[src/rtl/vga_stream_master.sv]
// Avalon-ST video test-pattern source: one header beat plus H_ACTIVE*V_ACTIVE pixel beats per frame.
// Define VGA_STREAM_CTRL_PKT_EN to precede every frame with a video control packet.
module vga_stream_master #(
    parameter int unsigned H_ACTIVE   = 640,
    parameter int unsigned V_ACTIVE   = 480,
    parameter int unsigned COLOR_BITS = 10
) (
    input  logic                    clk,
    input  logic                    reset,
    input  logic                    enable,
    input  logic [1:0]              mode,
    input  logic [3*COLOR_BITS-1:0] solid_color,
    output logic [3*COLOR_BITS-1:0] m_data,
    output logic                    m_startofpacket,
    output logic                    m_endofpacket,
    output logic [1:0]              m_empty,
    output logic                    m_valid,
    input  logic                    m_ready,
    output logic                    frame_done,
    output logic [15:0]             frame_count
);
    localparam int unsigned CB = COLOR_BITS;
    localparam int unsigned DW = 3 * CB;
    localparam int unsigned BW = (H_ACTIVE < 8) ? 1 : H_ACTIVE / 8;
    localparam logic [15:0] X_LAST = 16'(H_ACTIVE - 1);
    localparam logic [15:0] Y_LAST = 16'(V_ACTIVE - 1);

    typedef enum logic [2:0] {IDLE, CTRL_HDR, CTRL_DATA, VID_HDR, PIXELS} state_t;

    state_t        state_q, state_d;
    logic [15:0]   x_q, x_d, y_q, y_d;
    logic [1:0]    mode_q, mode_d;
    logic [DW-1:0] solid_q, solid_d;
    logic [DW-1:0] data_q, data_d;
    logic          sop_q, sop_d, eop_q, eop_d, valid_q, valid_d;
    logic          done_q, done_d;
    logic [15:0]   count_q, count_d;

    logic          load, last_px, go_vid, go_pix;
    logic [2:0]    bar;
    logic [DW-1:0] pix;

`ifdef VGA_STREAM_CTRL_PKT_EN
    localparam logic [15:0] W_DIM = 16'(H_ACTIVE);
    localparam logic [15:0] H_DIM = 16'(V_ACTIVE);

    logic [1:0] ctrl_idx_q, ctrl_idx_d;

    // One nibble in the low bits of each colour symbol, symbol 0 lowest.
    function automatic logic [DW-1:0] sym3(input logic [3:0] s0, input logic [3:0] s1,
                                           input logic [3:0] s2);
        logic [DW-1:0] d;
        d = '0;
        d[3:0]           = s0;
        d[CB+3:CB]       = s1;
        d[2*CB+3:2*CB]   = s2;
        return d;
    endfunction
`endif

    // Bar index as the number of bar boundaries at or left of x; the last bar takes the remainder.
    always_comb begin
        bar = '0;
        for (int unsigned k = 1; k < 8; k++) begin
            if (32'(x_q) >= k * BW) begin
                bar = bar + 3'd1;
            end
        end
        case (mode_q)
            2'd0:    pix = solid_q;
            2'd1:    pix = {{CB{~bar[1]}}, {CB{~bar[2]}}, {CB{~bar[0]}}};
            2'd2:    pix = {CB'(x_q), CB'(y_q), CB'(x_q ^ y_q)};
            default: pix = (x_q[5] ^ y_q[5]) ? '0 : '1;
        endcase
    end

    always_comb begin
        state_d = state_q;
        x_d     = x_q;
        y_d     = y_q;
        mode_d  = mode_q;
        solid_d = solid_q;
        data_d  = data_q;
        sop_d   = sop_q;
        eop_d   = eop_q;
        valid_d = valid_q;
        done_d  = 1'b0;
        count_d = count_q;
`ifdef VGA_STREAM_CTRL_PKT_EN
        ctrl_idx_d = ctrl_idx_q;
`endif
        go_vid  = 1'b0;
        go_pix  = 1'b0;
        load    = !valid_q || m_ready;
        last_px = (x_q == X_LAST) && (y_q == Y_LAST);

        if (valid_q && m_ready && eop_q && state_q == PIXELS) begin
            done_d  = 1'b1;
            count_d = count_q + 16'd1;
        end

        if (load) begin
            case (state_q)
                IDLE, PIXELS: begin
                    if (state_q == PIXELS && !eop_q) begin
                        go_pix = 1'b1;
                    end else if (enable) begin
`ifdef VGA_STREAM_CTRL_PKT_EN
                        state_d     = CTRL_HDR;
                        data_d      = '0;
                        data_d[3:0] = 4'hF;
                        sop_d       = 1'b1;
                        eop_d       = 1'b0;
                        valid_d     = 1'b1;
                        ctrl_idx_d  = '0;
`else
                        go_vid = 1'b1;
`endif
                    end else begin
                        state_d = IDLE;
                        valid_d = 1'b0;
                        sop_d   = 1'b0;
                        eop_d   = 1'b0;
                    end
                end
`ifdef VGA_STREAM_CTRL_PKT_EN
                CTRL_HDR: begin
                    state_d    = CTRL_DATA;
                    ctrl_idx_d = '0;
                    data_d     = sym3(W_DIM[15:12], W_DIM[11:8], W_DIM[7:4]);
                    sop_d      = 1'b0;
                    eop_d      = 1'b0;
                end
                CTRL_DATA: begin
                    case (ctrl_idx_q)
                        2'd0: begin
                            data_d     = sym3(W_DIM[3:0], H_DIM[15:12], H_DIM[11:8]);
                            ctrl_idx_d = 2'd1;
                        end
                        2'd1: begin
                            data_d     = sym3(H_DIM[7:4], H_DIM[3:0], 4'h3);
                            eop_d      = 1'b1;
                            ctrl_idx_d = 2'd2;
                        end
                        default: go_vid = 1'b1;
                    endcase
                end
`endif
                VID_HDR: go_pix = 1'b1;
                default: begin
                    state_d = IDLE;
                    valid_d = 1'b0;
                end
            endcase

            if (go_vid) begin
                state_d = VID_HDR;
                data_d  = '0;
                sop_d   = 1'b1;
                eop_d   = 1'b0;
                valid_d = 1'b1;
                mode_d  = mode;
                solid_d = solid_color;
            end

            if (go_pix) begin
                state_d = PIXELS;
                data_d  = pix;
                sop_d   = 1'b0;
                eop_d   = last_px;
                valid_d = 1'b1;
                if (x_q == X_LAST) begin
                    x_d = '0;
                    y_d = (y_q == Y_LAST) ? '0 : y_q + 16'd1;
                end else begin
                    x_d = x_q + 16'd1;
                end
            end
        end
    end

    always_ff @(posedge clk or posedge reset) begin
        if (reset) begin
            state_q <= IDLE;
            x_q     <= '0;
            y_q     <= '0;
            mode_q  <= '0;
            solid_q <= '0;
            data_q  <= '0;
            sop_q   <= 1'b0;
            eop_q   <= 1'b0;
            valid_q <= 1'b0;
            done_q  <= 1'b0;
            count_q <= '0;
`ifdef VGA_STREAM_CTRL_PKT_EN
            ctrl_idx_q <= '0;
`endif
        end else begin
            state_q <= state_d;
            x_q     <= x_d;
            y_q     <= y_d;
            mode_q  <= mode_d;
            solid_q <= solid_d;
            data_q  <= data_d;
            sop_q   <= sop_d;
            eop_q   <= eop_d;
            valid_q <= valid_d;
            done_q  <= done_d;
            count_q <= count_d;
`ifdef VGA_STREAM_CTRL_PKT_EN
            ctrl_idx_q <= ctrl_idx_d;
`endif
        end
    end

    assign m_data          = data_q;
    assign m_startofpacket = sop_q;
    assign m_endofpacket   = eop_q;
    assign m_empty         = 2'b00;
    assign m_valid         = valid_q;
    assign frame_done      = done_q;
    assign frame_count     = count_q;

endmodule

[config.mk]
export PLATFORM = ihp-sg13g2
export DESIGN_NAME = vga_stream_master
export DESIGN_NICKNAME = d
export VERILOG_FILES = /design/src/rtl/vga_stream_master.sv
export SDC_FILE = /design/constraint.sdc
export NUM_CORES = 1
export LEC_CHECK = 0
export BUFFER_PORTS_ARGS = -buffer_cell sg13g2_buf_2
export CAP_MARGIN = 15
export CORE_MARGIN = 20
export CORE_UTILIZATION = 62
export DETAILED_ROUTE_END_ITERATION = 16
export GPL_TIMING_DRIVEN = 0
export PLACE_DENSITY = 0.9
export SLEW_MARGIN = 20
export SYNTH_ARGS = -nofsm -noshare
export SYNTH_HDL_FRONTEND = slang
export SYNTH_SLANG_ARGS = --single-unit
[constraint.sdc]
create_clock -name clk -period 7.4 [get_ports clk]
set_clock_uncertainty 0.15 [all_clocks]
set_input_delay 0.37 -clock clk [delete_from_list [all_inputs] [get_ports clk]]
set_output_delay 0.37 -clock clk [all_outputs]
set_load 0.1 [all_outputs]
[ihp-sg13g2_excerpts/config.mk]
# Some lines of ihp-sg13g2/config.mk
# A value set with ?= is a default, which the design's own settings replace.
export DONT_USE_CELLS += \
sg13g2_lgcp_1 \
sg13g2_sighold \
sg13g2_slgcp_1 \
sg13g2_dfrbp_2
export CORE_MARGIN ?= 17.5
export PLACE_DENSITY ?= 0.65
export MIN_ROUTING_LAYER    ?= Metal2
export MAX_ROUTING_LAYER    ?= Metal5
[ihp-sg13g2_excerpts/tech.lef]
# Some lines of ihp-sg13g2/lef/sg13g2_tech.lef
LAYER Metal1
  TYPE ROUTING ;
  DIRECTION HORIZONTAL ;
  PITCH 0.42 ;
  WIDTH 0.16 ;
END Metal1
LAYER Metal2
  TYPE ROUTING ;
  DIRECTION VERTICAL ;
  PITCH 0.48 ;
  WIDTH 0.20 ;
END Metal2
LAYER Metal3
  TYPE ROUTING ;
  DIRECTION HORIZONTAL ;
  PITCH 0.42 ;
  WIDTH 0.20 ;
END Metal3
LAYER Metal4
  TYPE ROUTING ;
  DIRECTION VERTICAL ;
  PITCH 0.48 ;
  WIDTH 0.20 ;
END Metal4
LAYER Metal5
  TYPE ROUTING ;
  DIRECTION HORIZONTAL ;
  PITCH 0.42 ;
  WIDTH 0.20 ;
END Metal5
# Some lines of ihp-sg13g2/lef/sg13g2_stdcell.lef
SITE CoreSite
  CLASS CORE ;
  SIZE 0.48 BY 3.78 ;
END CoreSite
[ihp-sg13g2_excerpts/setRC.tcl]
# Some lines of ihp-sg13g2/setRC.tcl
# Resistance in kohm and capacitance in pF, per um of wire. Final timing uses extracted values instead.
set_layer_rc -layer Metal2 -resistance 2.53519E-03 -capacitance 1.69121E-04
set_layer_rc -layer Metal3 -resistance 1.54329E-03 -capacitance 1.82832E-04
set_layer_rc -layer Metal4 -resistance 6.31424E-04 -capacitance 1.66454E-04
set_layer_rc -layer Metal5 -resistance 6.84051E-04 -capacitance 8.57431E-05
set_wire_rc -signal -resistance 2.07259E-03 -capacitance 1.73072E-04
set_wire_rc -clock -resistance 2.48603E-03 -capacitance 1.44812E-04
[ihp-sg13g2_excerpts/cells.lib]
/* Parts of the Liberty data used for synthesis and timing (excerpt, values as in the source).
   Cells: for some kinds of gate, the type with the most total area after synthesis of run 1. It
   also covers part of the worst setup path after layout of run 1. Some of that path's arcs have
   their delay table, in full. Everything else is left out. */
/* ihp-sg13g2/lib/sg13g2_stdcell_typ_1p20V_25C.lib */
library (sg13g2_stdcell_typ_1p20V_25C) {
  delay_model : table_lookup;
  capacitive_load_unit (1,pf);
  leakage_power_unit : "1pW";
  time_unit : "1ns";
  voltage_unit : "1V";
  nom_temperature : 25;
  nom_voltage : 1.2;
  operating_conditions (sg13g2_stdcell_typ_1p20V_25C) {
    process : 1;
    temperature : 25;
    voltage : 1.2;
  }
  lu_table_template (TIMING_DELAY_7x7ds1) {
    variable_1 : input_net_transition;
    variable_2 : total_output_net_capacitance;
  }
  cell (sg13g2_buf_8) {
    area : 23.5872;
    pin (X) {
      direction : "output";
      function : "A";
      max_capacitance : 2.4;
      timing () {
        related_pin : "A";
        timing_sense : positive_unate;
        timing_type : combinational;
        cell_rise (TIMING_DELAY_7x7ds1) {
          index_1 ("0.0186, 0.0966, 0.174, 0.3294, 0.6408, 1.263, 2.5074");
          index_2 ("0.001, 0.1872, 0.312, 0.5184, 0.864, 1.44, 2.4");
          values ( \
            "0.0558704, 0.128711, 0.172578, 0.244419, 0.365035, 0.565099, 0.898737", \
            "0.0936785, 0.167695, 0.211413, 0.283443, 0.403843, 0.604508, 0.938082", \
            "0.118276, 0.194256, 0.23788, 0.309986, 0.430223, 0.630608, 0.964049", \
            "0.153844, 0.234287, 0.277558, 0.348997, 0.468887, 0.668695, 1.00243", \
            "0.202884, 0.292883, 0.335451, 0.406911, 0.526009, 0.725633, 1.05896", \
            "0.269509, 0.377137, 0.419155, 0.489546, 0.608051, 0.806617, 1.13888", \
            "0.359444, 0.487487, 0.536873, 0.606497, 0.725066, 0.923544, 1.25452" \
          );
        }
      }
    }
    pin (A) {
      direction : "input";
      capacitance : 0.00856578;
      rise_capacitance : 0.00870885;
      fall_capacitance : 0.00842272;
    }
  }
  cell (sg13g2_dfrbpq_1) {
    area : 48.9888;
    cell_leakage_power : 510.516;
    pin (Q) {
      direction : "output";
      function : "IQ";
      max_capacitance : 0.3;
    }
    pin (CLK) {
      direction : "input";
      capacitance : 0.00276968;
      rise_capacitance : 0.00296935;
      fall_capacitance : 0.00253673;
    }
    pin (D) {
      direction : "input";
      capacitance : 0.00141962;
      rise_capacitance : 0.00140953;
      fall_capacitance : 0.00142972;
    }
    pin (RESET_B) {
      direction : "input";
      capacitance : 0.00508666;
      rise_capacitance : 0.00509659;
      fall_capacitance : 0.00507838;
    }
    ff (IQ,IQN) {
      clear : "RESET_B'";
      clocked_on : "CLK";
      next_state : "D";
    }
  }
  cell (sg13g2_mux2_1) {
    area : 18.144;
    cell_leakage_power : 246.339;
    pin (X) {
      direction : "output";
      function : "(!S*A0)+(S*A1)";
      max_capacitance : 0.3;
    }
    pin (A0) {
      direction : "input";
      capacitance : 0.00278055;
      rise_capacitance : 0.00282301;
      fall_capacitance : 0.00273808;
    }
    pin (A1) {
      direction : "input";
      capacitance : 0.00288461;
      rise_capacitance : 0.0029269;
      fall_capacitance : 0.00284232;
    }
    pin (S) {
      direction : "input";
      capacitance : 0.00505031;
      rise_capacitance : 0.00509659;
      fall_capacitance : 0.00500403;
    }
  }
  cell (sg13g2_nand3_1) {
    area : 9.072;
    pin (Y) {
      direction : "output";
      function : "!(A*B*C)";
      max_capacitance : 0.3;
      timing () {
        related_pin : "A";
        timing_sense : negative_unate;
        timing_type : combinational;
        cell_fall (TIMING_DELAY_7x7ds1) {
          index_1 ("0.0186, 0.0966, 0.174, 0.3294, 0.6408, 1.263, 2.5074");
          index_2 ("0.001, 0.0234, 0.039, 0.0648, 0.108, 0.18, 0.3");
          values ( \
            "0.0439296, 0.180243, 0.273306, 0.426913, 0.684112, 1.11264, 1.82685", \
            "0.0694206, 0.217081, 0.310674, 0.464647, 0.722055, 1.15111, 1.86538", \
            "0.0856332, 0.252329, 0.347774, 0.502035, 0.759518, 1.18809, 1.90242", \
            "0.108146, 0.311207, 0.416124, 0.575859, 0.834069, 1.2623, 1.97746", \
            "0.140848, 0.401689, 0.527262, 0.708536, 0.98259, 1.41476, 2.12781", \
            "0.187646, 0.531913, 0.692326, 0.915855, 1.23504, 1.70455, 2.43509", \
            "0.254861, 0.712685, 0.926169, 1.21319, 1.61689, 2.17871, 2.99382" \
          );
        }
      }
    }
    pin (A) {
      direction : "input";
      capacitance : 0.00287977;
      rise_capacitance : 0.00291574;
      fall_capacitance : 0.0028438;
    }
    pin (B) {
      direction : "input";
      capacitance : 0.00300949;
      rise_capacitance : 0.00311491;
      fall_capacitance : 0.00290407;
    }
    pin (C) {
      direction : "input";
      capacitance : 0.00297917;
      rise_capacitance : 0.00310025;
      fall_capacitance : 0.00285809;
    }
  }
  cell (sg13g2_xnor2_1) {
    area : 14.5152;
    cell_leakage_power : 194.767;
    pin (Y) {
      direction : "output";
      function : "!(A^B)";
      max_capacitance : 0.3;
    }
    pin (A) {
      direction : "input";
      capacitance : 0.00562179;
      rise_capacitance : 0.00565498;
      fall_capacitance : 0.0055886;
    }
    pin (B) {
      direction : "input";
      capacitance : 0.00508831;
      rise_capacitance : 0.00510961;
      fall_capacitance : 0.00506701;
    }
  }
}
# ---- Cells and area after synthesis of run 1, for the excerpt's cell types
# cell n total_area_um2
set synth_cells_by_type {}
lappend synth_cells_by_type {dfrbpq_1 116 5682.7}
lappend synth_cells_by_type {mux2_1 52 943.5}
lappend synth_cells_by_type {xnor2_1 45 653.2}
lappend synth_cells_by_type {nand3_1 16 145.2}
lappend synth_cells_by_type {buf_8 4 94.3}
lappend synth_cells_by_type {{other types (27)} 309 2780.7}
lappend synth_cells_by_type {{all cells} 542 10299.6}

# ---- Worst setup path after layout of run 1, arc by arc
# With extracted wires. A load is pins plus wire; the timer also models wire resistance, so a delay can differ from the table's value at that load.
dict set report layout_launch {
  path_type {reg-to-reg}
  launch_clock_arrival_ns 0.4146
}
# cell pins edge_in_out input_wire_delay_ns input_slew_ns load_pF arc_delay_ns out_arrival_ns
set layout_arcs {}
lappend layout_arcs {dfrbpq_1 {CLK to Q} {rise to fall} 0.0000 0.0334 0.0165 0.1993 0.6139}
lappend layout_arcs {nor4_2 {B to Y} {fall to rise} 0.0002 0.0586 0.0196 0.2312 0.8454}
lappend layout_arcs {nand4_1 {D to Y} {rise to fall} 0.0003 0.2177 0.0219 0.3123 1.1580}
lappend layout_arcs {nor4_2 {D to Y} {fall to rise} 0.0002 0.2730 0.0514 0.4558 1.6139}
lappend layout_arcs {buf_8 {A to X} {rise to rise} 0.0022 0.4817 0.0163 0.1848 1.8009}
lappend layout_arcs {buf_1 {A to X} {rise to rise} 0.0002 0.0423 0.0420 0.1770 1.9780}
lappend layout_arcs {nand3_1 {A to Y} {rise to fall} 0.0007 0.1760 0.0111 0.1615 2.1402}
lappend layout_arcs {xnor2_1 {B to Y} {fall to fall} 0.0002 0.1328 0.0054 0.1320 2.2724}
dict set report layout_path_end {
  t_arrival_ns 2.2725
  required_ns 7.5403
  slack_ns 5.2678
}

==> results.md, run 1 <==
- The path type of the worst min-delay path is primary input to flip-flop.
- The worst stage delay on the critical path is 0.46 ns.
- The run finished, with violations left.
- Of the available clock period, the critical path in the final layout requires 0.288.
- The aggregate negative setup slack is 0 ns.
- The max-fanout violation count was 1.
- The dominant synthesized flop cell is sg13g2_dfrbpq_1.
- The power density over the cells is 205 mW/mm2.
- Buffers inserted during clock tree synthesis total 49.
- Max-cap violations in this run came to 0.
- 0 antenna diodes ended up in the layout.
- Dividing the detail-routed via count by the number of cells gives approximately 6.6.
- The final number of max-transition violations is 0.
- The per-cell routed wire length is approximately 31 um.
- For the worst setup path, the data required time is 7.54 ns.
- The clock latency on the worst-skew pair is 0.42 ns.
- Tap insertion was completed with 0 tapcells.
- For this design the top-level I/O count stands at 88.
- Row generation in the floorplan step produced 33 rows.
- The die is 169 um tall.
- The most common cell after layout, fill and taps aside is sg13g2_dfrbpq_1.
- The minimum hold slack is between 0.015 and 0.02 ns.
- The count of cell types in the netlist is 32.
- The checks that failed: fanout limit.
- The number of warnings reported in the yosys synthesis log is 1.
- The placer congestion estimate is 0.544.
- The number of cells produced by synthesis is approximately 540.
- The area growth from synthesis to final layout is 24.4%.
- The part of the Yosys area used for sequential elements is 0.552.
- The die is ~170 um wide.
- The area share of xor/xnor cells in the synthesized design is 0.0733.
- The number of remaining DRC errors is 0.
- Across every metal layer, demand over resource in global routing totals 0.112.
- The compound-cell area share of the yosys netlist is 0.0838.
- The top cell type by total area after synthesis is sg13g2_dfrbpq_1.
- The data arrival time of the worst path is 2.27 ns.
- The total wirelength of the detailed-routed design is between 20000 and 25000 um.
- The minimum period implied by the final worst setup slack is 2.13 ns.
- The worst slack after detailed placement is 5.23 ns.
- The via count of the first global-routing pass is 5102.
- Traced cell by cell, the critical path runs through nor4_2, nand4_1, nor4_2, buf_8, buf_1, nand3_1, xnor2_1.
- A synthesized cell averages 19.0 um2.
- The critical path endpoint category is a flip-flop.
- Headroom to the max-slew limit came out at 0.808.
- The largest individual stage delay along the critical path comes from the cell sg13g2_nor4_2.
- The critical path in this run is classified as flip-flop to flip-flop.
- The number of antenna violations at the first check in global routing is 0.
- The worst-case IR drop observed on VDD is 2.07 mV.
- The slew at the pin closest to its max-slew limit is 0.482 ns.
- The vias after detailed routing is roughly 5000.
- The initial utilization of the core area, before any placement, comes to 0.642.
- The library cells used most frequently in the layout, excluding fill and tap cells, are sg13g2_dfrbpq_1, sg13g2_buf_2, sg13g2_buf_1.
- Setup repair after global routing left no endpoint under its margin.
- The synthesized area is 0.0103 mm2.
- By area the synthesized netlist is led by sg13g2_dfrbpq_1, sg13g2_mux2_1, sg13g2_xnor2_1, sg13g2_nand2_1, sg13g2_o21ai_1.
- The global-route wire length before repair is approximately 36000 um.
- The number of synthesized register bits is 116.
- Entering global routing, the biggest net connects 17 pins.
- The clock tree from TritonCTS is built.
- Port buffering added 85 buffers.
- The share of final-layout standard cells stronger than drive strength 1 is 0.195.
- The multiplexer area fraction after synthesis is 0.0916.
- The number of gates given a new drive strength after cts is 0.
- In this run the deepest clock path goes through 3 buffers.
- The number of hold violations in the final report is 0.
- The startpoint type of the worst setup path is a flip-flop.
- The floorplan step defined a core boundary enclosing 0.0160 mm2.
- By area, the combinational part of the netlist is dominated by simple AND/OR/NAND/NOR gates.
- After clock tree synthesis, the clock-pin slew on the worst setup and hold paths is around 0.040 ns.
- Along the worst path, the maximum fanout reaches 8.
- Once detailed placement completed, the half-perimeter wirelength came to 16400 um.
- Setup slack closes at 5.27 ns.
- The root buffer cell is sg13g2_buf_4.
- The count of endpoints failing setup in the final report is 0.
- The detailed router finished its first iteration with 358 violations.
- The maximum level of the CTS H-tree is 5.
- In this run the post-CTS setup repair buffer count came out at 0.
- The proportion of netlist area held by the largest area contributor is 0.552.
- Of the total synthesized cell area, the portion taken by AND, OR, NAND and NOR gates is 0.150.
- The die footprint is ~0.029 mm2.
- The static leakage is 309 nW.
- The first TritonRoute pass finished after 4 iterations.
- Power comes to 2.62 mW.
- After global routing the overflow that remains totals 0.
- By instance count, the cell type seen most on the critical path is sg13g2_nor4_2.
- Once detail routing completed, the nets flagged for antenna violations numbered 0.
- The sink count of the clock tree is 116.
- At the end of the flow, the number of nets in the layout was 789.
- The maximum achievable frequency is 469 MHz.
[critical path: cells and delay by family (launching register included)]
family	cells	cell delay (ns)
flip-flops	1	0.20
XOR/XNOR	1	0.13
buffers and inverters	2	0.36
AND/OR/NAND/NOR	4	1.16
[path summary, 6_finish.rpt]
| kind | end | cells past startpoint | startpoint | slack (ns) |
|---|---|---|---|---|
| worst max register to register | y_q[9]$_DFFE_PP0P_ | 7 | x_q[13]$_DFFE_PP0P_ | 5.27 |
| max in group asynchronous | m_startofpacket$_DFFE_PP0P_ | 5 | reset | 6.28 |
| worst min register to register | frame_count[15]$_DFFE_PP0P_ | 1 | frame_count[15]$_DFFE_PP0P_ | 0.13 |
| worst min-delay path | solid_q[21]$_DFFE_PP0P_ | 2 | solid_color[21] | 0.02 |
| min in group asynchronous | solid_q[23]$_DFFE_PP0P_ | 3 | reset | 0.22 |
| worst max-delay path | y_q[9]$_DFFE_PP0P_ | 7 | x_q[13]$_DFFE_PP0P_ | 5.27 |
[per-stage QoR]
| stage | instances | area, um2 | util |
|---|---|---|---|
| 2_1_floorplan | 543 | 10300 | - |
| 3_3_place_gp | 628 | 11100 | 0.690 |
| 3_5_place_dp | 671 | 11400 | 0.710 |
| 4_1_cts | 760 | 12800 | 0.796 |
| 5_1_grt | 763 | 12800 | 0.799 |
| 6_report | 763 | 12800 | 0.799 |
[Yosys cell counts, drive strengths merged (5+ instances only)]
cell type,n
a22oi,21
nand2b,5
mux2,52
and3,6
nor3,14
a21oi,13
xor2,7
nand2,71
and2,13
nor2,18
xnor2,45
buf,47
nand3,16
nand4,15
inv,12
nor2b,5
dfrbpq,116
o21ai,45
[cells by family after synthesis]
group / Yosys count
AOI/OAI and AO/OA: 87
xor gates and xnor gates: 52
buffers and inverters: 59
DFF: 116
muxes: 52
other: 1
and+or+nand+nor: 175
[sequential cells by signal (all words and copies together) (netlist names)]
name / flops
mode_q: 2
m_endofpacket: 1
x_q: 16
m_startofpacket: 1
frame_count: 16
m_valid: 1
y_q: 16
m_data: 30
state_q: 2
frame_done: 1
solid_q: 30
[routing by layer]
metal / vias up / GRT usage / wire, um
Metal1: 2385 / - / -
Metal2: 2357 / 0.290 / 12100
Metal3: 267 / 0.162 / 9690
Metal4: 11 / 0.0125 / 1940
Metal5: - / 0 / 73
[final cells by class]
class	count	area [um2]
Sequential cell	116	5680
Inverter	12	67.1
Timing Repair Buffer	159	1590
Tie cell	2	14.5
Buffer	47	441
Clock inverter	12	65.3
Multi-Input combinational cell	366	4100
Clock buffer	49	856
Fill cell	573	3230
[what timing repair did]
| item | 4_1_cts | 5_1_grt |
|---|---|---|
| hold endpoints to repair | 28 | 3 |
| endpoints found under the setup margin | 0 | 0 |
| hold buffers | 28 | 3 |
[report_power, final]
| part | switching, mW | internal, mW | total, mW |
|---|---|---|---|
| Sequential | 0.0823 | 1.11 | 1.20 |
| Clock | 0.197 | 0.325 | 0.522 |
| Combinational | 0.599 | 0.305 | 0.905 |
| Total | 0.878 | 1.74 | 2.62 |
(Power assumes the default switching activity.)
==> run 2: changes to the inputs <==
--- a/config.mk
+++ b/config.mk
@@ -8,10 +8,10 @@
 export BUFFER_PORTS_ARGS = -buffer_cell sg13g2_buf_2
 export CAP_MARGIN = 15
 export CORE_MARGIN = 20
-export CORE_UTILIZATION = 62
+export CORE_UTILIZATION = 52
 export DETAILED_ROUTE_END_ITERATION = 16
 export GPL_TIMING_DRIVEN = 0
-export PLACE_DENSITY = 0.9
+export PLACE_DENSITY = 0.81
 export SLEW_MARGIN = 20
 export SYNTH_ARGS = -nofsm -noshare
 export SYNTH_HDL_FRONTEND = slang
==> constraint.sdc (replaced) <==
create_clock -name clk -period 1.77 [get_ports clk]
set_clock_uncertainty 0.15 [all_clocks]
set_input_delay 0.0885 -clock clk [delete_from_list [all_inputs] [get_ports clk]]
set_output_delay 0.0885 -clock clk [all_outputs]
set_load 0.1 [all_outputs]
==> run 2 against run 1 <==
The run still ends with fanout limit unresolved. Maximum frequency rose by 24%. Sequential share of layout area fell by 2.5 points. Via count fell by 1.4%. Cell count rose by 1.4%. Critical path depth rose by 2. Worst hold slack improved by 0.11 ns. Sequential power rose to 4.2 times the previous value. Routed wire length fell by 1.5%. Clock power rose to 7.2 times the previous value. Design area rose by 6.1%. Utilization fell by 8.6 points. Largest power group unchanged. Highest routed layer unchanged.
==> results.md, run 2 (synthesis results as in run 1) <==
- The die height is 181 um.
- The max-fanout violation count is 1.
- Compared with the post-synthesis result, the final layout area differs by 32.0%.
- Dividing the final minimum period by the clock period gives 0.975.
- In this run the horizontal extent of the chip is about 180 um.
- The total wirelength of the detailed-routed design is 23400 um.
- The Metal2 track utilization from global routing is 0.245.
- The total non-filler cell area in the finished layout is roughly 0.014 mm2.
- In the global route stage, overall resource usage came out at 0.0955.
- In the final layout, the share of cells above drive strength 1 is 0.204.
- The critical path is of the flip-flop to flip-flop type.
- The cell type of the slowest stage on the worst timing path is sg13g2_dfrbpq_1.
- At the later pin of the worst-skew pair, clock insertion delay measures 0.37 ns.
- The most common cell after layout, fill and taps aside is sg13g2_dfrbpq_1.
- Counting I/O delays and the setup requirement, the final critical path takes 1.73 ns.
- The routed wire length on Metal4 is 1380 um.
- The final route contains 4949 vias.
- The static leakage is 473 nW.
- The top fanout value on the critical path is 8.
- The first global-routing pass estimated 35500 um of wire.
- The number of antenna diodes in the final layout is 0.
- The final number of max-transition violations is 0.
- The cell sitting at the root of the clock tree is a sg13g2_buf_8.
- The sink count of the clock tree is between 100 and 150.
- The share of total power dissipated in the clock network is 0.299.
- For this run, the slowest stage of the critical path takes 0.21 ns.
- The top-level I/O count is 88.
- The via count of the first global-routing pass was between 5000 and 6000.
- The area of the core region is about 0.019 mm2.
- The number of hold violations in the final report is 0.
- The peak supply drop is 9.01 mV.
- Of the total power, combinational logic draws 0.303.
- Power spread over the standard cell area amounts to 921 mW/mm2.
- Buffers placed on the I/O ports in this run total 85.
- The path type of the worst min-delay path is primary input to flip-flop.
- In the final layout, flip-flops and latches occupy 0.00568 mm2.
- The critical path data required time is between 1.5 and 2 ns.
- The floorplan has 36 rows.
- Detailed routing placed a total of 9970 um of wire on Metal3.
- In this run the remaining antenna-violating nets after routing total 0.
- For this floorplan the total number of well-tap instances is 0.
- The effective utilization at floorplan is 0.540.
- The number of instances in the placed design is about 670.
- Leaving out fill and tap cells, the most frequent cells in the layout are sg13g2_dfrbpq_1, sg13g2_buf_2, sg13g2_buf_1.
- For the pin with the worst max-slew slack, the measured transition is approximately 0.29 ns.
- In the global route stage, Metal3 resource usage came out at 0.143.
- The post-layout total power is 12.5 mW.
- The number of maximum-capacitance constraint violations is 0.
- The number of buffers inserted during clock tree synthesis is 49.
- The maximum level of the CTS H-tree is 5.
- The total overflow left after global routing is 0.
- The startpoint type of the worst setup path is a flip-flop.
- In this run, the number of DRC markers left after iteration 0 of detailed routing was 240.
- Using the TritonRoute via totals, the vias-per-cell ratio works out to 6.39.
- Walking the worst path, the cells encountered are buf_8, buf_1, nor2_1, nand2_1, o21ai_1, buf_1, buf_1, nor3_1, o21ai_1.
- The maximum number of pins on one net before global-route repair is 17.
- The minimum hold slack is 0.123 ns.
- The net switching power is 3.88 mW.
- The detailed placement HPWL is 16200 um.
- The clock input transition at the sequential cells of the worst setup and hold paths is 0.02 ns.
- Counting stages on the worst path, the most repeated cell is sg13g2_buf_1.
- The run finished, with violations left.
- TritonCTS built the clock tree.
- For this run, the detailed router's first-pass iteration total came to 5.
- Of the total power, the share spent switching nets is 0.310.
- The layer flagged by global routing as most heavily used is Metal2.
- The Metal4 track demand over resource in global routing is 0.00656.
- The die footprint is 0.0327 mm2.
- The number of inserted filler cells in the final layout is 758.
- The part of the power in registers is 0.399.
- At the end of routability-driven placement, the weighted congestion stood at roughly 0.53.
- The clock passes through at most 3 buffers.
- The area of the multi-input gates is about 0.0041 mm2.
- The final net count is 800.
- STA classifies the critical path endpoint as a flip-flop.
- Dividing the detail-routed wire length by the instance count gives 30.2 um.
- The cell area after placement is between 0.01 and 0.015 mm2.
- STA puts the critical path data arrival time at 1.81 ns.
- The number of antenna violations at the first check in global routing is 0.
- Setup violations remaining at the end of the flow were counted as 0.
- The finished layout holds 774 standard cells, fillers aside.
- The final reports fail on fanout limit.
- The number of remaining DRC errors is 0.
- The total internal power is 8.65 mW.
- After detailed routing, the wire length on Metal2 is 12000 um.
- Based on the critical path, the design can be clocked at up to about 580 MHz.
- Measured against its own limit, the worst slew margin works out to 0.884.
==> run 2: per-layer routing <==
layer / share of wire / vias up
Metal3: 0.43 / 202
Metal4: 0.059 / 4
Metal2: 0.51 / 2326
Metal1: - / 2417
Metal5: 0.0011 / -
==> run 2: worst paths after layout <==
| check | startpoint | endpoint | slack, ns | cells after the start |
|---|---|---|---|---|
| max | x_q[7]$_DFFE_PP0P_ | m_data[4]$_DFFE_PP0P_ | 0.04 | 9 |
| max reg2reg | x_q[7]$_DFFE_PP0P_ | m_data[4]$_DFFE_PP0P_ | 0.04 | 9 |
| min | solid_color[4] | solid_q[4]$_DFFE_PP0P_ | 0.12 | 3 |
| max in group asynchronous | reset | x_q[6]$_DFFE_PP0P_ | 0.40 | 7 |
| min in group asynchronous | reset | y_q[15]$_DFFE_PP0P_ | 0.34 | 4 |
| min reg2reg | frame_count[15]$_DFFE_PP0P_ | frame_count[15]$_DFFE_PP0P_ | 0.13 | 1 |
==> run 2: layout make-up <==
| class | count | share of cell area |
|---|---|---|
| inverters | 12 | 0.00507 |
| clock buffers | 49 | 0.111 |
| plain buffers | 47 | 0.0324 |
| flip-flops and latches | 116 | 0.418 |
| repair buffers | 170 | 0.126 |
| tie cells | 2 | 0.00107 |
| clock inverters | 12 | 0.00480 |
| multi-input cells | 366 | 0.302 |
==> run 2: metrics by stage <==
| stage | worst slack [ns] | setup TNS, ns | util |
|---|---|---|---|
| after floorplan | 0.00452 | 0 | - |
| after global placement | -0.0979 | -9.42 | 0.581 |
| after detailed placement | -0.201 | -1.43 | 0.597 |
| after CTS | 0.0306 | 0 | 0.710 |
| after global routing | -0.00682 | -0.00699 | 0.713 |
| final | 0.0447 | 0 | 0.713 |
==> run 2: power groups by stage <==
stage	combinational, mW	sequential [mW]	clock [mW]
floorplan	1.74	5.92	0
global placement	3.40	4.98	0
detailed placement	3.62	5.00	0
CTS	3.72	4.99	3.75
global route	4.01	5.05	3.91
finish	3.79	4.99	3.74
==> run 2: what timing repair did <==
action | 4_1_cts | 5_1_grt
endpoints found under the setup margin | 9 | 49
hold buffers | 35 | 0
setup buffers | 2 | 5
endpoints found under the hold margin | 52 | 0
gates resized for setup | 0 | 7
pin swaps | 1 | 4
==> run 2: worst max-delay path: cells and delay by family (launching register included) <==
kind                   cells  cell delay, ns
AND/OR/NAND/NOR            3            0.41
buffers and inverters      4            0.59
flip-flops                 1            0.21
AO/OA/AOI/OAI              2            0.24
==> run 3: changes to the inputs <==
==> constraint.sdc (replaced) <==
create_clock -name clk -period 1.45 [get_ports clk]
set_clock_uncertainty 0.15 [all_clocks]
set_input_delay 0.0725 -clock clk [delete_from_list [all_inputs] [get_ports clk]]
set_output_delay 0.0725 -clock clk [all_outputs]
set_load 0.1 [all_outputs]
==> run 3 against run 2 <==
The run ends with fanout limit, setup timing unresolved. Clock power up 24%. Cell count up 5.6%. Design area up 5.0%. Sequential share of layout area down 1.7 points. Non-clock buffer count up 41. Register-to-register slack worse by 0.26 ns. Critical path type unchanged. Global-route usage up 0.36 points. Maximum frequency up 3.9%. Die area unchanged. Routed wire length up 13%. Power up 27%.
==> results.md, run 3 (synthesis results as in run 1) <==
- For this block, the initial DRC count from the detailed router was 358.
- The post-layout total power is 15.9 mW.
- The first global-routing pass estimated approximately 37000 um of wire.
- The number of buffers and inverters on the critical path is 5.
- The worst setup path is launched from a flip-flop.
- The critical path ends at y_q[8]$_DFFE_PP0P_.
- The library cells used most frequently in the layout, excluding fill and tap cells, are sg13g2_buf_2, sg13g2_buf_1, sg13g2_dfrbpq_1.
- The data arrival time of the worst path is 1.75 ns.
- The endpoint identified for the worst register-to-register timing path is y_q[8]$_DFFE_PP0P_.
- The final reports fail on fanout limit, setup timing.
- The cell depth of the worst setup path is 10.
- The wire-length estimate of the detail-placed layout is 16100 um.
- The clock latency on the worst-skew pair is approximately 0.37 ns.
- The critical path class is flip-flop to flip-flop.
- The placed instances occupy a cell area of 0.0114 mm2.
- The count of buffers inserted at the top-level ports is 85.
- The portion of total power attributed to combinational logic is 0.322.
- The setup slack on the worst flop-to-flop path is -0.21 ns.
- After floorplanning, the core was sized to cover 0.0191 mm2.
- The flow ran to the end, but the final reports show violations.
- The peak supply drop is 17.4 mV.
- The overall global routing resource usage is 0.0991.
- Entering global routing, the biggest net connects 17 pins.
- For this run the aggregate overflow at the end of global routing stands at 0.
- For this design the total switching power over the nets is 4.99 mW.
- After routing the design area is 0.0143 mm2.
- The max-fanout violation count is 1.
- The antenna diode instance count is 0.
- The number of buffers inserted during clock tree synthesis is 49.
- STA puts the critical path data required time at 1.54 ns.
- In the final layout, the share of cells above drive strength 1 is 0.274.
- Across the whole layout, storage elements account for 0.00572 mm2.
- In this run the clock root is driven by a sg13g2_buf_8.
- The maximum level of the CTS H-tree is 5.
- The per-cell routed wire length is 32.4 um.
- The worst stage delay on the critical path is 0.19 ns.
- Setup repair after global routing could not meet its margin everywhere.
- The count of endpoints failing setup in the final report is 43.
- The kind of cell adding the most delay to the critical path is simple AND/OR/NAND/NOR gates.
- The cell type of the slowest stage on the worst timing path is sg13g2_nor4_2.
- For this block, the via count after detailed routing is 5411.
- Using the TritonRoute via totals, the vias-per-cell ratio works out to 6.62.
- The area growth from synthesis to final layout is 38.6%.
- Of the available clock period, the critical path in the final layout requires 1.15.
- The sink count of the clock tree is ~120.
- The setup slack of the critical path after layout is -0.211 ns.
- The number of cells traversed by the worst hold path is 3.
- Counting cells, the worst reg-to-reg path comes to 10.
- The die footprint is ~0.033 mm2.
- Of the total power, the share spent switching nets is 0.314.
- For this run, the detailed router's first-pass iteration total came to 4.
- The power density over the cells is 1110 mW/mm2.
- In this run the count of I/O pins placed on the die edge is 88.
- The width of the die is 181 um.
- Headroom to the max-slew limit came out at 0.894.
- The launching element of the worst setup path is x_q[15]$_DFFE_PP0P_.
- Walking the worst path, the cells encountered are nor4_2, nand4_1, buf_2, nor4_2, buf_2, buf_8, buf_16, buf_2, nand3_1, o21ai_1.
- The path class of the tightest hold or removal check is primary input to flip-flop.
- Of the total power, the clock network draws 0.292.
- The part of the power in registers is 0.386.
- After floorplanning, the core was divided into 36 placement rows.
- The clock input transition at the sequential cells of the worst setup and hold paths is 0.03 ns.
- No sink is reached through more buffers than the 3 on the longest clock path.
- After the last flow step, the layout net total stands at roughly 840.
- The placer congestion estimate is between 0.5 and 0.6.
- The maximum achievable frequency is between 600 and 700 MHz.
- In the detailed route, the total length drawn on Metal4 is ~2400 um.
- The final number of max-transition violations came to 0.
- The number of remaining DRC errors is 0.
- In the final routing, the length of wire on Metal2 measures 13200 um.
- Leaving out fill and tap cells, the most frequent cell in the layout is sg13g2_buf_2.
- The layout has around 660 filler cells.
- The area of the multi-input gates is 0.00418 mm2.
- The worst register-to-register path begins at x_q[15]$_DFFE_PP0P_.
- The number of maximum-capacitance constraint violations is 0.
- The sum of Metal3 wire segment lengths after detailed routing is 10800 um.
- In this run the worst path has a maximum fanout of 6.
- The internal portion of the total power is 10.9 mW.
- The aggregate negative setup slack is -4.02 ns.
- The initial utilization of the core area, before any placement, comes to 0.540.
- Summed over all layers, the routed wires come to ~26000 um.
- Across the placement rows, the number of tap cells is 0.
- The critical path endpoint category is a flip-flop.
- The clock tree from TritonCTS is built.
- The analysis attributes to cell leakage a power of between 400 and 500 nW.
- The fraction of the core area covered by cells at the end of the flow is 0.749.
- The startpoint of the tightest hold check path is solid_color[7].
- Counting I/O delays and the setup requirement, the final critical path takes approximately 1.7 ns.
- The slew at the pin closest to its max-slew limit is 0.265 ns.
- Once detail routing completed, the nets flagged for antenna violations numbered 0.
- The floorplan step set the die height to ~180 um.
- The number of hold violations in the final report is 0.
- The most numerous cell type found on the critical path is sg13g2_buf_2.
- The via count of the first global-routing pass was 5106.
- The number of antenna violations at the first check in global routing is 0.
## run 3: worst min path at each step
| stage | to |
|---|---|
| CTS | solid_q[21]$_DFFE_PP0P_ |
| global route | solid_q[7]$_DFFE_PP0P_ |
| finish | solid_q[7]$_DFFE_PP0P_ |
| global placement | mode_q[0]$_DFFE_PP0P_ |
| floorplan | mode_q[0]$_DFFE_PP0P_ |
| detailed placement | mode_q[0]$_DFFE_PP0P_ |
## run 3: timing repair
item                                    4_1_cts  5_1_grt
hold buffers                                 35        0
setup buffers                                23       35
resized for setup                            38       34
pin swaps                                    13       25
hold endpoints to repair                     52        0
endpoints found under the setup margin       66       82
## run 3: power groups by stage
stage          Combinational [mW]  Sequential [mW]  Clock [mW]
2_1_floorplan                2.13             7.24           0
3_3_place_gp                 4.14             6.08           0
3_5_place_dp                 4.41             6.10           0
4_1_cts                      4.67             6.08        4.61
5_1_grt                      5.41             6.20        4.81
6_report                     5.12             6.14        4.64
## run 3: worst register-to-register path, stage delays in order, from the launching register on
cell and delay, ns:
sg13g2_dfrbpq_2 0.18, sg13g2_nor4_2 0.17, sg13g2_nand4_1 0.17, sg13g2_buf_2 0.13, sg13g2_nor4_2 0.19, sg13g2_buf_2 0.16, sg13g2_buf_8 0.09, sg13g2_buf_16 0.07
sg13g2_buf_2 0.07, sg13g2_nand3_1 0.08, sg13g2_o21ai_1 0.09
## run 3: metrics by stage
| step | worst slack (ns) | hold slack, ns | cells |
|---|---|---|---|
| 5_1_grt | -0.250 | 0.0791 | 817 |
| 2_1_floorplan | -0.133 | 0.0181 | 543 |
| 3_5_place_dp | -0.593 | 0.101 | 672 |
| 6_report | -0.211 | 0.109 | 817 |
| 3_3_place_gp | -0.419 | 0.102 | 628 |
| 4_1_cts | -0.0512 | 0.0932 | 787 |
## run 3: cell type report
cell class | instances | area share
clock inverters | 12 | 0.00457
repair buffers | 218 | 0.158
flip-flops and latches | 116 | 0.401
plain buffers | 40 | 0.0316
clock buffers | 51 | 0.106
tie cells | 2 | 0.00102
inverters | 12 | 0.00483
multi-input cells | 366 | 0.293
## run 3: per-layer routing
metal / track usage / part of all wire
Metal5: 0 / 0.0029
Metal4: 0.0107 / 0.092
Metal3: 0.148 / 0.41
Metal2: 0.251 / 0.50
